## config.mk

```make
export PLATFORM = asap7
export DESIGN_NAME = mem_arbiter
export DESIGN_NICKNAME = d
export VERILOG_FILES = /design/src/rtl/mem_arbiter.sv
export SDC_FILE = /design/constraint.sdc
export NUM_CORES = 1
export LEC_CHECK = 0
export BUFFER_PORTS_ARGS = -buffer_cell BUFx2_ASAP7_75t_R
export CORE_MARGIN = 1
export CORE_UTILIZATION = 55
export CORNER = TC
export CTS_CLUSTER_DIAMETER = 30
export CTS_CLUSTER_SIZE = 25
export DETAILED_ROUTE_END_ITERATION = 7
export GPL_ROUTABILITY_DRIVEN = 0
export PLACE_DENSITY = 0.87
export SKIP_CTS_REPAIR_TIMING = 1
export SYNTH_ARGS = -nofsm -noshare
export SYNTH_HDL_FRONTEND = slang
export SYNTH_SLANG_ARGS = --single-unit
export TNS_END_PERCENT = 5
```

## constraint.sdc

```tcl
# times in ps, capacitances in fF
create_clock -name clk -period 664 [get_ports clk]
set_input_delay 66.4 -clock clk [delete_from_list [all_inputs] [get_ports clk]]
set_output_delay 66.4 -clock clk [all_outputs]
set_load 1 [all_outputs]
```

## src/rtl/mem_arbiter.sv

```systemverilog
// -----------------------------------------------------------------------------
// mem_arbiter
//   Shares one Main_Memory port between an instruction-fetch requester and a
//   data (load/store) requester. Ties are broken round-robin. Each transfer
//   ends in a one-cycle RESP state carrying the requester's ack. A transfer
//   that never sees mem_done is aborted after TIMEOUT wait cycles; its ack
//   is flagged with timeout_err and its read data is returned as zero.
//
// Ports
//   clk, reset        system clock, synchronous active-high reset
//   if_req/if_addr    fetch request and address; if_rdata/if_ack are the result
//   d_req/d_we/...    data request, direction, address and store data;
//                     d_rdata/d_ack are the result
//   mem_*             Main_Memory address, write data, strobes, read data, done
//   busy              high whenever the FSM is not in IDLE
//   timeout_err       pulses together with the ack of an aborted transfer
// -----------------------------------------------------------------------------
module mem_arbiter #(
  parameter int ADDR_W  = 13,
  parameter int DATA_W  = 13,
  parameter int TIMEOUT = 15   // legal range 1..255
) (
  input  logic              clk,
  input  logic              reset,
  // instruction fetch port
  input  logic              if_req,
  input  logic [ADDR_W-1:0] if_addr,
  output logic [DATA_W-1:0] if_rdata,
  output logic              if_ack,
  // data port
  input  logic              d_req,
  input  logic              d_we,
  input  logic [ADDR_W-1:0] d_addr,
  input  logic [DATA_W-1:0] d_wdata,
  output logic [DATA_W-1:0] d_rdata,
  output logic              d_ack,
  // Main_Memory side
  output logic [ADDR_W-1:0] mem_address,
  output logic [DATA_W-1:0] mem_dataIn,
  output logic              mem_read,
  output logic              mem_write,
  output logic              mem_instruction,
  input  logic [DATA_W-1:0] mem_dataOut,
  input  logic              mem_done,
  // status
  output logic              busy,
  output logic              timeout_err
);

  typedef enum logic [1:0] {IDLE, FETCH, DATA, RESP} state_t;

  // The wait counter reaching this value at a clock edge means the current
  // cycle is the TIMEOUT-th wait cycle, so the transfer aborts on this edge.
  localparam logic [7:0] WAIT_LAST = 8'(TIMEOUT - 1);

  state_t      state, state_nxt;
  logic        last_grant_data;  // 1: data port was granted most recently
  logic [7:0]  wait_cnt;
  logic        grant_fetch, grant_data;
  logic        in_xfer;
  logic        done_ev, tmo_ev;

  assign in_xfer = (state == FETCH) || (state == DATA);
  assign done_ev = in_xfer && mem_done;
  // mem_done wins over a coincident timeout.
  assign tmo_ev  = in_xfer && !mem_done && (wait_cnt == WAIT_LAST);
  assign busy    = (state != IDLE);

  // Next-state and grant decision.
  always_comb begin
    // NOTE: every signal gets a default first so no path leaves it unassigned,
    // which would otherwise infer a latch.
    state_nxt   = state;
    grant_fetch = 1'b0;
    grant_data  = 1'b0;
    unique case (state)
      IDLE: begin
        if (if_req && (!d_req || last_grant_data)) begin
          grant_fetch = 1'b1;
          state_nxt   = FETCH;
        end else if (d_req) begin
          grant_data = 1'b1;
          state_nxt  = DATA;
        end
      end
      FETCH, DATA: if (done_ev || tmo_ev) state_nxt = RESP;
      RESP:        state_nxt = IDLE;
      default:     state_nxt = IDLE;
    endcase
  end

  // State register and all registered outputs.
  always_ff @(posedge clk) begin
    // NOTE: sequential state uses non-blocking assignments so every register
    // samples pre-edge values regardless of statement order.
    if (reset) begin
      // NOTE: every register, including the read-data holding registers, is
      // reset so an interrupted transfer leaves no stale result or ack behind.
      state           <= IDLE;
      last_grant_data <= 1'b1;
      wait_cnt        <= '0;
      mem_address     <= '0;
      mem_dataIn      <= '0;
      mem_read        <= 1'b0;
      mem_write       <= 1'b0;
      mem_instruction <= 1'b0;
      if_rdata        <= '0;
      d_rdata         <= '0;
      if_ack          <= 1'b0;
      d_ack           <= 1'b0;
      timeout_err     <= 1'b0;
    end else begin
      state       <= state_nxt;
      // Acks and timeout_err are only ever high during the single RESP cycle.
      if_ack      <= 1'b0;
      d_ack       <= 1'b0;
      timeout_err <= 1'b0;

      if (grant_fetch) begin
        mem_address     <= if_addr;
        mem_read        <= 1'b1;
        mem_write       <= 1'b0;
        mem_instruction <= 1'b1;
        wait_cnt        <= '0;
        last_grant_data <= 1'b0;
      end

      if (grant_data) begin
        mem_address     <= d_addr;
        mem_read        <= !d_we;
        mem_write       <= d_we;
        mem_instruction <= 1'b0;
        if (d_we) mem_dataIn <= d_wdata;
        wait_cnt        <= '0;
        last_grant_data <= 1'b1;
      end

      if (in_xfer) begin
        if (done_ev || tmo_ev) begin
          mem_read        <= 1'b0;
          mem_write       <= 1'b0;
          mem_instruction <= 1'b0;
          timeout_err     <= tmo_ev;
          if (state == FETCH) begin
            if_ack   <= 1'b1;
            if_rdata <= done_ev ? mem_dataOut : '0;
          end else begin
            d_ack <= 1'b1;
            // mem_write still reflects the latched direction of this transfer;
            // a store leaves d_rdata untouched.
            if (!mem_write) d_rdata <= done_ev ? mem_dataOut : '0;
          end
        end else begin
          wait_cnt <= wait_cnt + 8'd1;
        end
      end
    end
  end

endmodule

```

# Word-level counts from Yosys, hierarchy flattened
# Cells that the tools add are included.
# classes
n_bitwise,4
reduce_logical,20
muxes,30
eq_ne,6
add_sub_neg,1
# ops
op,count
2-to-1 mux 13 bit,3
2-to-1 mux 8 bit,4
2-to-1 mux 1 bit,19
adder 8 x 1 -> 8 bit (second input constant),1
== test 8 x 4 -> 1 bit (second input constant),1
2-to-1 mux 2 bit,3
one-hot mux 2 bit (3 select lines),1
== test 2 bit (second input constant),2
logical AND 1 bit,4
inverter 1 bit,4
AND reduction 2 bit,2
AND reduction 4 bit,1
nonzero test 2 bit,2
OR reduction 2 bit,2
zero test 1 bit,3
logical OR 1 bit,3
!= test 3 bit (second input constant),1
AND reduction 3 bit,1
OR reduction 3 bit,1
== test 2 x 1 -> 1 bit (second input constant),1
zero test 2 bit,1
!= test 2 bit (second input constant),1
# word_totals
output_inout_bits,59
elab_cells,74
in_bits,58
register_bits,69

# Logic depth before layout (Yosys ltp)
# Gate-level depths: netlist (run 1).
# depth
ltp_word,9
mapped_depth,6
depth_no_buf,4

# Least setup slack after synthesis (run 1)
# No wires, ideal clock.
# synth_timing
kind,reg2reg
from,reg wait_cnt[0]
to,reg wait_cnt[6]
required_time_ps,642.9
period_less_slack_ps,246.8
path_buffers,0
setup_ps,21.1
stages_incl_launch_ff,5
path_slack_ps,417.2
arrival_time_ps,225.7
cell_sequence,DFFHQNx1 > OR4x1 > OR3x1 > OR5x1 > OAI21x1
# synth_via
elab_chain_len,5
elab_cells_between_ends,6
cone_classes,add/sub: 1; eq/ne: 1; mux: 2; reduce/logical: 2
# synth_rtl
element,line_no,source
from (decl),58,logic [7:0] wait_cnt;
from (signal assigned),154,wait_cnt <= wait_cnt + 8'd1;
branches (longest 3 deep; another with adder 8 x 1 -> 8 bit),--,
2-to-1 mux 8 bit (*),139,if (done_ev || tmo_ev) begin
2-to-1 mux 8 bit (*),138,if (in_xfer) begin
# Mark *: on every way between the ends.
# A chain may end at the register's enable or synchronous reset.

# Worst setup path after layout (run 1)
# layout_timing
from,reg state[0]
to,reg mem_dataIn[9]
# layout_via
elab_chain_len,3
# layout_rtl
element,line_no,source
from (decl),56,"state_t state, state_nxt;"
from (signal assigned),113,state <= state_nxt;
zero test 2 bit,76,unique case (state)
2-to-1 mux 1 bit,76,
AND reduction 2 bit (no line),--,
to (signal assigned),133,if (d_we) mem_dataIn <= d_wdata;
to (decl),39,"output logic [DATA_W-1:0] mem_dataIn,"
# No other way between the ends.

==> flow_summary.ini, run 1 <==
[timing]
hold_violations = 0
whs_ps = 13.7
fin_crit_sh_pct = 48.9
worst-slew-pin-transition_ps = 154
period_needed_ps = 325
finalSetupTns_ps = 0
max_clock_freq_mhz = 3080
rsz0062_at_grt = no
slew_viol_final = 0
setup_viol = 0
relSlewSlack_pct = 51.8
skew_ps = 5.50

[worst_setup_path]
cp.required_ps = 715
cp_max_fo = 31
critPathKind = flop to flop
worst_setup_path_start_kind = flop
worst_setup_path_end_kind = flop
reg2reg_from = state[0]$_SDFFE_PP0P_
arrival_ps = 376
cp-startpoint = state[0]$_SDFFE_PP0P_

[drt]
drt.antenna.violating_nets = 0
first_iter_violations = 90
route.m4.wl_um = 117
drt-total-wl_um = 914
vias = 3350
m3_wirelength_um = 409
via_per_inst = 6.59
wl_m2_um = 332
dr.pass1.iters = 3
avgRoutedWirePerCell_um = 1.80
drc = 0

[cts]
cts_made_buffers = 9
cts.clk_slew.worst_paths_ps = 42
clockBufferDepth = 2
cts_tree = done
clock-sinks = 69
cts_max_level = 3
root_buffer = BUFx2
clock_latency_ps = 64

[power_and_ir_drop]
peakVddDrop_uv = 1830
p_leak_uw = 0.0479
pwr_density_cell_mw_per_mm2 = 5930

[synth]
yosysUniqueCellTypes = 28
synth_area_leaders = DFFHQNx1 46%, INVx1 7.5%, AO32x1 7.3%, OA211x2 5.1%, OA21x2 4.9%
yosysWarnings = 1
yosys_register_bits = 69
syn-instance-count = 334
avgSynthCellArea_um2 = 0.130
syn_nets = 392
ys_seq_area_share_pct = 46.4
synth_area_um2 = 43.3
async_reset_ff_share_pct = 0
yosys.area.top_type = DFFHQNx1
ys.flop_type = DFFHQNx1
synth.top_cell.area_share_pct = 46.4

[status]
status = completed

[grt]
grt_max_degree = 35
grt_use_total_pct = 9.41
grt_overflow = 0
grt_pass1_vias = 3269
grt_pass1_wl_um = 1460

[hold_path]
hp-class = primary input to flop
hold_path_startpoint = mem_dataOut[6]

[layout]
syn2layout_area_growth_pct = 24.0
layout_common_cells = 125 x BUFx2, 74 x INVx1, 69 x DFFHQNx1
drive_gt1_share_pct = 43.0
layout_commonest_cell = BUFx2
num_antenna_cells = 0
final_net_count = 497
final_area_um2 = 53.7

[die]
die_x_um = 10.9
coreArea_um2 = 76.0
fp.dieH_um = 10.9
dieArea_um2 = 118
fp-row-count = 32
initial_core_util_pct = 57.0
io_pins = 117

[placement]
io_buffers = 116
postPlaceCellArea_um2 = 51.9
dp_hpwl_um = 678

[job]
drv_cap = 0
-- cell usage after synthesis, drive strengths merged (2+ instances only) --
master,n
INV,74
DFFHQN,69
AO32,27
BUF,23
OA21,21
OA211,19
NOR2,18
AO21,16
AO22,14
AND2,8
OR3,7
AND3,6
NAND2,5
AND4,4
NOR3,4
OR2,4
AND5,2
OAI21,2
OR4,2
OR5,2
XNOR2,2
-- cell families (layout without fill, tap and decap cells) --
logic type | count (synthesis) | in the layout | synth area share, %
and+or+nand+nor | 62 | 62 | 13.7
xor gates and xnor gates | 3 | 3 | 1.11
AOI/OAI and AO/OA | 103 | 103 | 27.1
buffers and inverters | 97 | 207 | 11.7
DFF | 69 | 69 | 46.4
-- worst max-delay path, stage by stage, from the launching register on --
cell and delay, ps:
DFFHQNx1 81, AND2x2 37, OA211x2 73, NAND2x1 71, OA211x2 44
-- where the power goes --
| part | internal, uW | total, uW | switching [uW] |
|---|---|---|---|
| Clock | 33.0 | 81.4 | 48.4 |
| Combinational | 43.1 | 85.6 | 42.5 |
| Sequential | 144 | 152 | 7.78 |
| Total | 220 | 319 | 98.7 |
-- stage by stage --
step | instances | worst slack (ps) | power, uW | utilization, %
floorplan | 334 | 417 | 223 | -
global placement | 492 | 342 | 242 | 68.2
detailed placement | 492 | 340 | 243 | 68.2
CTS | 508 | 344 | 319 | 70.6
global route | 508 | 330 | 328 | 70.6
finish | 508 | 339 | 319 | 70.6
-- state kept, by name, indices dropped and copies added, names as in the netlist --
register	flops
d_rdata	13
wait_cnt	8
mem_address	13
if_ack	1
timeout_err	1
mem_dataIn	13
if_rdata	13
last_grant_data	1
mem_instruction	1
state	2
mem_read	1
d_ack	1
mem_write	1
-- per-layer routing --
metal	global-route usage [%]	share of wire [%]	vias to the layer above
M1	-	-	1354
M2	19.1	36	1682
M3	17.6	45	248
M4	5.18	13	66
M5	4.62	5.9	0
M6	0	0	0
M7	0	0	-
-- final timing paths --
kind / end / slack [ps] / cells after the start
setup reg to reg: mem_dataIn[9]$_SDFFE_PP0P_ / 339 / 4
setup / recovery: mem_dataIn[9]$_SDFFE_PP0P_ / 339 / 4
hold / removal: d_rdata[6]$_SDFFE_PP0P_ / 14 / 2
hold reg to reg: d_rdata[7]$_SDFFE_PP0P_ / 65 / 2
-- area by class of cell --
type	count	area, um^2
clock buffer	12	1.18
clock inverter	4	0.642
timing repair buffer	117	8.54
fill	398	22.3
multi-input combinational	168	18.1
tap	64	1.87
inverter	74	3.24
sequential	69	20.1
(Power assumes the default switching activity.)
==> run 2: changes to the inputs <==
Settings changed: CORE_UTILIZATION 55 to 51, PLACE_DENSITY 0.87 to 0.82.
Clock period 664 ps to 325 ps, I/O delays scaled along.
==> run 2 against run 1 <==
Register-to-register slack worse by 300 ps; non-clock buffer count up 49; setup slack worse by 300 ps; hold slack worse by 8.1 ps; power up 110%; clock power up 110%; flip-flop and latch count unchanged; cell count up 9.8%; cell area up 6.6%; sequential power up 100%; utilization down 0.63 points; maximum frequency up 12%; largest power group unchanged.
==> flow_summary.ini, run 2 (synthesis results as in run 1) <==
[timing]
worst-slew-pin-transition_ps = 90.9
setup_viol = 0
skew_ps = 6.29
rsz0062_at_grt = no
relSlewSlack_pct = 71.6
finalSetupTns_ps = 0
period_needed_ps = 290
hold_violations = 0
fin_crit_sh_pct = 89.2
slew_viol_final = 0
max_clock_freq_mhz = 3450

[worst_setup_path]
critPathKind = flop to flop
worst_setup_path_start_kind = flop
arrival_ps = 340
cp_max_fo = 16
worst_setup_path_end_kind = flop
cp.required_ps = 375

[job]
drv_cap = 0

[grt]
grt_use_m2_pct = 19.6
grt_max_degree = 34
use_m4_pct = 4.94
grt_pass1_wl_um = 1470
grt-busiest-layer = M2
grt_use_total_pct = 9.06
grt_use_m3_pct = 16.5
grt_overflow = 0
grt_pass1_vias = 3241

[placement]
dp_hpwl_um = 692
postPlaceCellArea_um2 = 52.3
io_buffers = 116

[layout]
layout_commonest_cell = BUFx2
drive_gt1_share_pct = 48.6
layout_common_cells = 171 x BUFx2, 74 x INVx1, 69 x DFFHQNx1
final_net_count = 546
final_area_um2 = 57.3
syn2layout_area_growth_pct = 32.1
num_antenna_cells = 0

[drt]
drc = 0
drt.antenna.violating_nets = 0
drt-total-wl_um = 981
m3_wirelength_um = 442
first_iter_violations = 130
via_per_inst = 6.43
avgRoutedWirePerCell_um = 1.76
route.m4.wl_um = 135
dr.pass1.iters = 4
wl_m2_um = 342
vias = 3586

[power_and_ir_drop]
p_leak_uw = 0.0517
peakVddDrop_uv = 3910
pwr_density_cell_mw_per_mm2 = 11700

[die]
fp.dieH_um = 11.2
fp-row-count = 33
die_x_um = 11.2
dieArea_um2 = 126
coreArea_um2 = 81.8
io_pins = 117
initial_core_util_pct = 53.0

[cts]
clock-sinks = 69
cts_tree = done
root_buffer = BUFx2
cts_made_buffers = 9
clockBufferDepth = 2
clock_latency_ps = 64
cts_max_level = 3
cts.clk_slew.worst_paths_ps = 37

[status]
status = completed

[hold_path]
hp-class = primary input to flop
## run 2: changes by cell type in the layout (fill, tap and decap cells not counted), sizes merged
cell / delta
INV: +1
BUF: +48
CKINVDC: -1
## run 2: worst paths after layout
check,startpoint,endpoint,slack (ps),cells past startpoint
min reg2reg,if_rdata[9]$_SDFFE_PP0P_,if_rdata[9]$_SDFFE_PP0P_,66,2
max reg2reg,state[1]$_SDFFE_PP0P_,mem_dataIn[3]$_SDFFE_PP0P_,35,4
min,d_addr[6],mem_address[6]$_SDFFE_PP0P_,6,3
max,state[1]$_SDFFE_PP0P_,mem_dataIn[3]$_SDFFE_PP0P_,35,4
## run 2: cell type report
type | instances | area (um^2)
clock buffer | 11 | 1.30
multi-input combinational | 168 | 18.1
timing repair buffer | 166 | 12.2
tap | 66 | 1.92
inverter | 74 | 3.24
clock inverter | 4 | 0.335
fill | 409 | 24.5
sequential | 69 | 20.1
## run 2: power breakdown
| group | switching [uW] | internal, uW | leakage [uW] |
|---|---|---|---|
| registers | 16.1 | 294 | 0.0153 |
| clock network | 92.1 | 76.9 | 0.00202 |
| logic | 90.3 | 97.7 | 0.0343 |
## run 2: routing by layer
layer  vias to the layer above  part of all wire, %
M7                           -                    0
M6                           0                    0
M5                           0                  6.1
M4                          62                   14
M3                         274                   45
M2                        1799                   35
M1                        1451                    -
## run 2: per-stage QoR
step / power (uW) / setup WS, ps / utilization, % / instances / hold slack (ps)
floorplan: 455 / 78.2 / - / 334 / 39.5
global placement: 498 / 44.4 / 63.9 / 497 / 57.4
detailed placement: 500 / 39.3 / 63.9 / 497 / 57.6
CTS: 659 / 37.1 / 65.9 / 512 / -19.4
global route: 688 / 24.6 / 70.0 / 558 / 0.336
finish: 667 / 35.0 / 70.0 / 558 / 5.58
## run 2: critical path: stages, from the launching register on
cell,delay [ps]
DFFHQNx1,81
AND2x2,35
OA211x2,57
NAND2x1,57
OA211x2,43
==> run 3: changes to the inputs <==
Clock period 325 ps to 300 ps, I/O delays scaled along.
==> run 3 against run 2 <==
Combinational power is 15% higher; sequential share of layout area decreased by 1.0 points; register-to-register slack worse by 17 ps; non-clock buffer count rose by 17; largest cell class unchanged; routed wire length rose by 1.5%; highest routed layer unchanged; critical path depth unchanged; via count is 3.7% higher; largest power group unchanged.
==> flow_summary.ini, run 3 (synthesis results as in run 1) <==
[worst_setup_path]
worst_setup_path_start_kind = flop
reg2reg_from = wait_cnt[6]$_SDFF_PP0_
arrival_ps = 343
cp-startpoint = wait_cnt[6]$_SDFF_PP0_
rrSetupSlack_ps = 18
critPathKind = flop to flop
cp_max_fo = 13
cp.required_ps = 362
r2r_end = if_rdata[5]$_SDFFE_PP0P_
rr_worst_depth = 4
worst_setup_path_end_kind = flop

[cts]
root_buffer = BUFx2
cts_max_level = 3
cts_tree = done
clockBufferDepth = 2
cts_made_buffers = 9
clock_latency_ps = 65
cts.clk_slew.worst_paths_ps = 37
clock-sinks = 69

[layout]
fillers = 380
layout_commonest_cell = BUFx2
final_net_count = 563
layout_common_cells = 185 x BUFx2, 74 x INVx1, 69 x DFFHQNx1
drive_gt1_share_pct = 50.4
syn2layout_area_growth_pct = 36.2
num_antenna_cells = 0

[die]
dieArea_um2 = 126
coreArea_um2 = 81.8
die_x_um = 11.2
io_pins = 117
fp-row-count = 33
initial_core_util_pct = 53.0
fp.dieH_um = 11.2

[drt]
first_iter_violations = 82
vias = 3720
routed.top_layer = M5
avgRoutedWirePerCell_um = 1.73
drt-total-wl_um = 996
wl_m2_um = 346
dr.pass1.iters = 3
route.m4.wl_um = 124
drc = 0
m3_wirelength_um = 465
drt.antenna.violating_nets = 0
via_per_inst = 6.46

[grt]
grt_pass1_vias = 3283
grt_use_total_pct = 9.13
grt_max_degree = 33
grt_pass1_wl_um = 1480
grt_overflow = 0

[power_and_ir_drop]
peakVddDrop_uv = 4690
p_leak_uw = 0.0536
pwr_density_cell_mw_per_mm2 = 12800

[timing]
whs_ps = 3.84
fin_crit_sh_pct = 94.0
worst-slew-pin-transition_ps = 94.1
setup_viol = 0
finalSetupTns_ps = 0
rsz0062_at_grt = no
relSlewSlack_pct = 70.6
hold_violations = 0
skew_ps = 6.44
period_needed_ps = 282
max_clock_freq_mhz = 3550
slew_viol_final = 0

[hold_path]
min_to = mem_address[1]$_SDFFE_PP0P_
hold_path_startpoint = if_addr[1]
min_path_cells = 3
hp-class = primary input to flop

[placement]
io_buffers = 116
dp_hpwl_um = 698

[status]
status = completed

[job]
drv_cap = 0
run 3: cell types whose count changed in the layout (fill, tap and decap cells not counted), sizes merged:
cell,change
BUF,+18
CKINVDC,+1
INV,-1
run 3: worst max-delay path by stage:
stage / end / slack (ps)
2_1_floorplan: wait_cnt[6]$_SDFF_PP0_ / 53
3_3_place_gp: if_rdata[12]$_SDFFE_PP0P_ / 34
3_5_place_dp: if_rdata[5]$_SDFFE_PP0P_ / 28
4_1_cts: if_rdata[5]$_SDFFE_PP0P_ / 23
5_1_grt: if_rdata[4]$_SDFFE_PP0P_ / 12
6_report: if_rdata[5]$_SDFFE_PP0P_ / 18
run 3: stage by stage:
step | setup WS (ps) | util (%) | std cells | total power (uW) | instance area [um^2]
2_1_floorplan | 53.2 | - | 334 | 493 | 43.3
3_3_place_gp | 34.2 | 64.2 | 500 | 542 | 52.5
3_5_place_dp | 28.3 | 64.2 | 500 | 544 | 52.5
4_1_cts | 23.1 | 66.8 | 516 | 739 | 54.6
5_1_grt | 12.4 | 72.1 | 576 | 777 | 59.0
6_report | 18.1 | 72.1 | 576 | 755 | 59.0
run 3: worst max-delay path: stages (launching register included):
cell and delay, ps:
DFFHQNx1 74, AND4x1 36, AND5x1 75, OAI21x1 47, AO32x1 45
run 3: layout make-up:
class | instances | area (um^2) | area share, %
Sequential cell | 69 | 20.1 | 34.1
Multi-Input combinational cell | 168 | 18.1 | 30.7
Timing Repair Buffer | 183 | 13.5 | 22.9
Inverter | 74 | 3.24 | 5.49
Tap cell | 66 | 1.92 | 3.26
Clock buffer | 12 | 1.50 | 2.55
Clock inverter | 4 | 0.598 | 1.01
run 3: metal layers:
metal,track usage [%],up-vias
M7,0,-
M6,0,0
M5,3.95,0
M4,4.55,66
M3,16.7,258
M2,19.8,1910
M1,-,1486
run 3: power by group:
| group | internal, uW | total (uW) | leakage [uW] | switching, uW |
|---|---|---|---|---|
| Combinational | 114 | 217 | 0.0359 | 103 |
| Clock | 98.9 | 206 | 0.00242 | 107 |
| Sequential | 318 | 332 | 0.0153 | 14.2 |
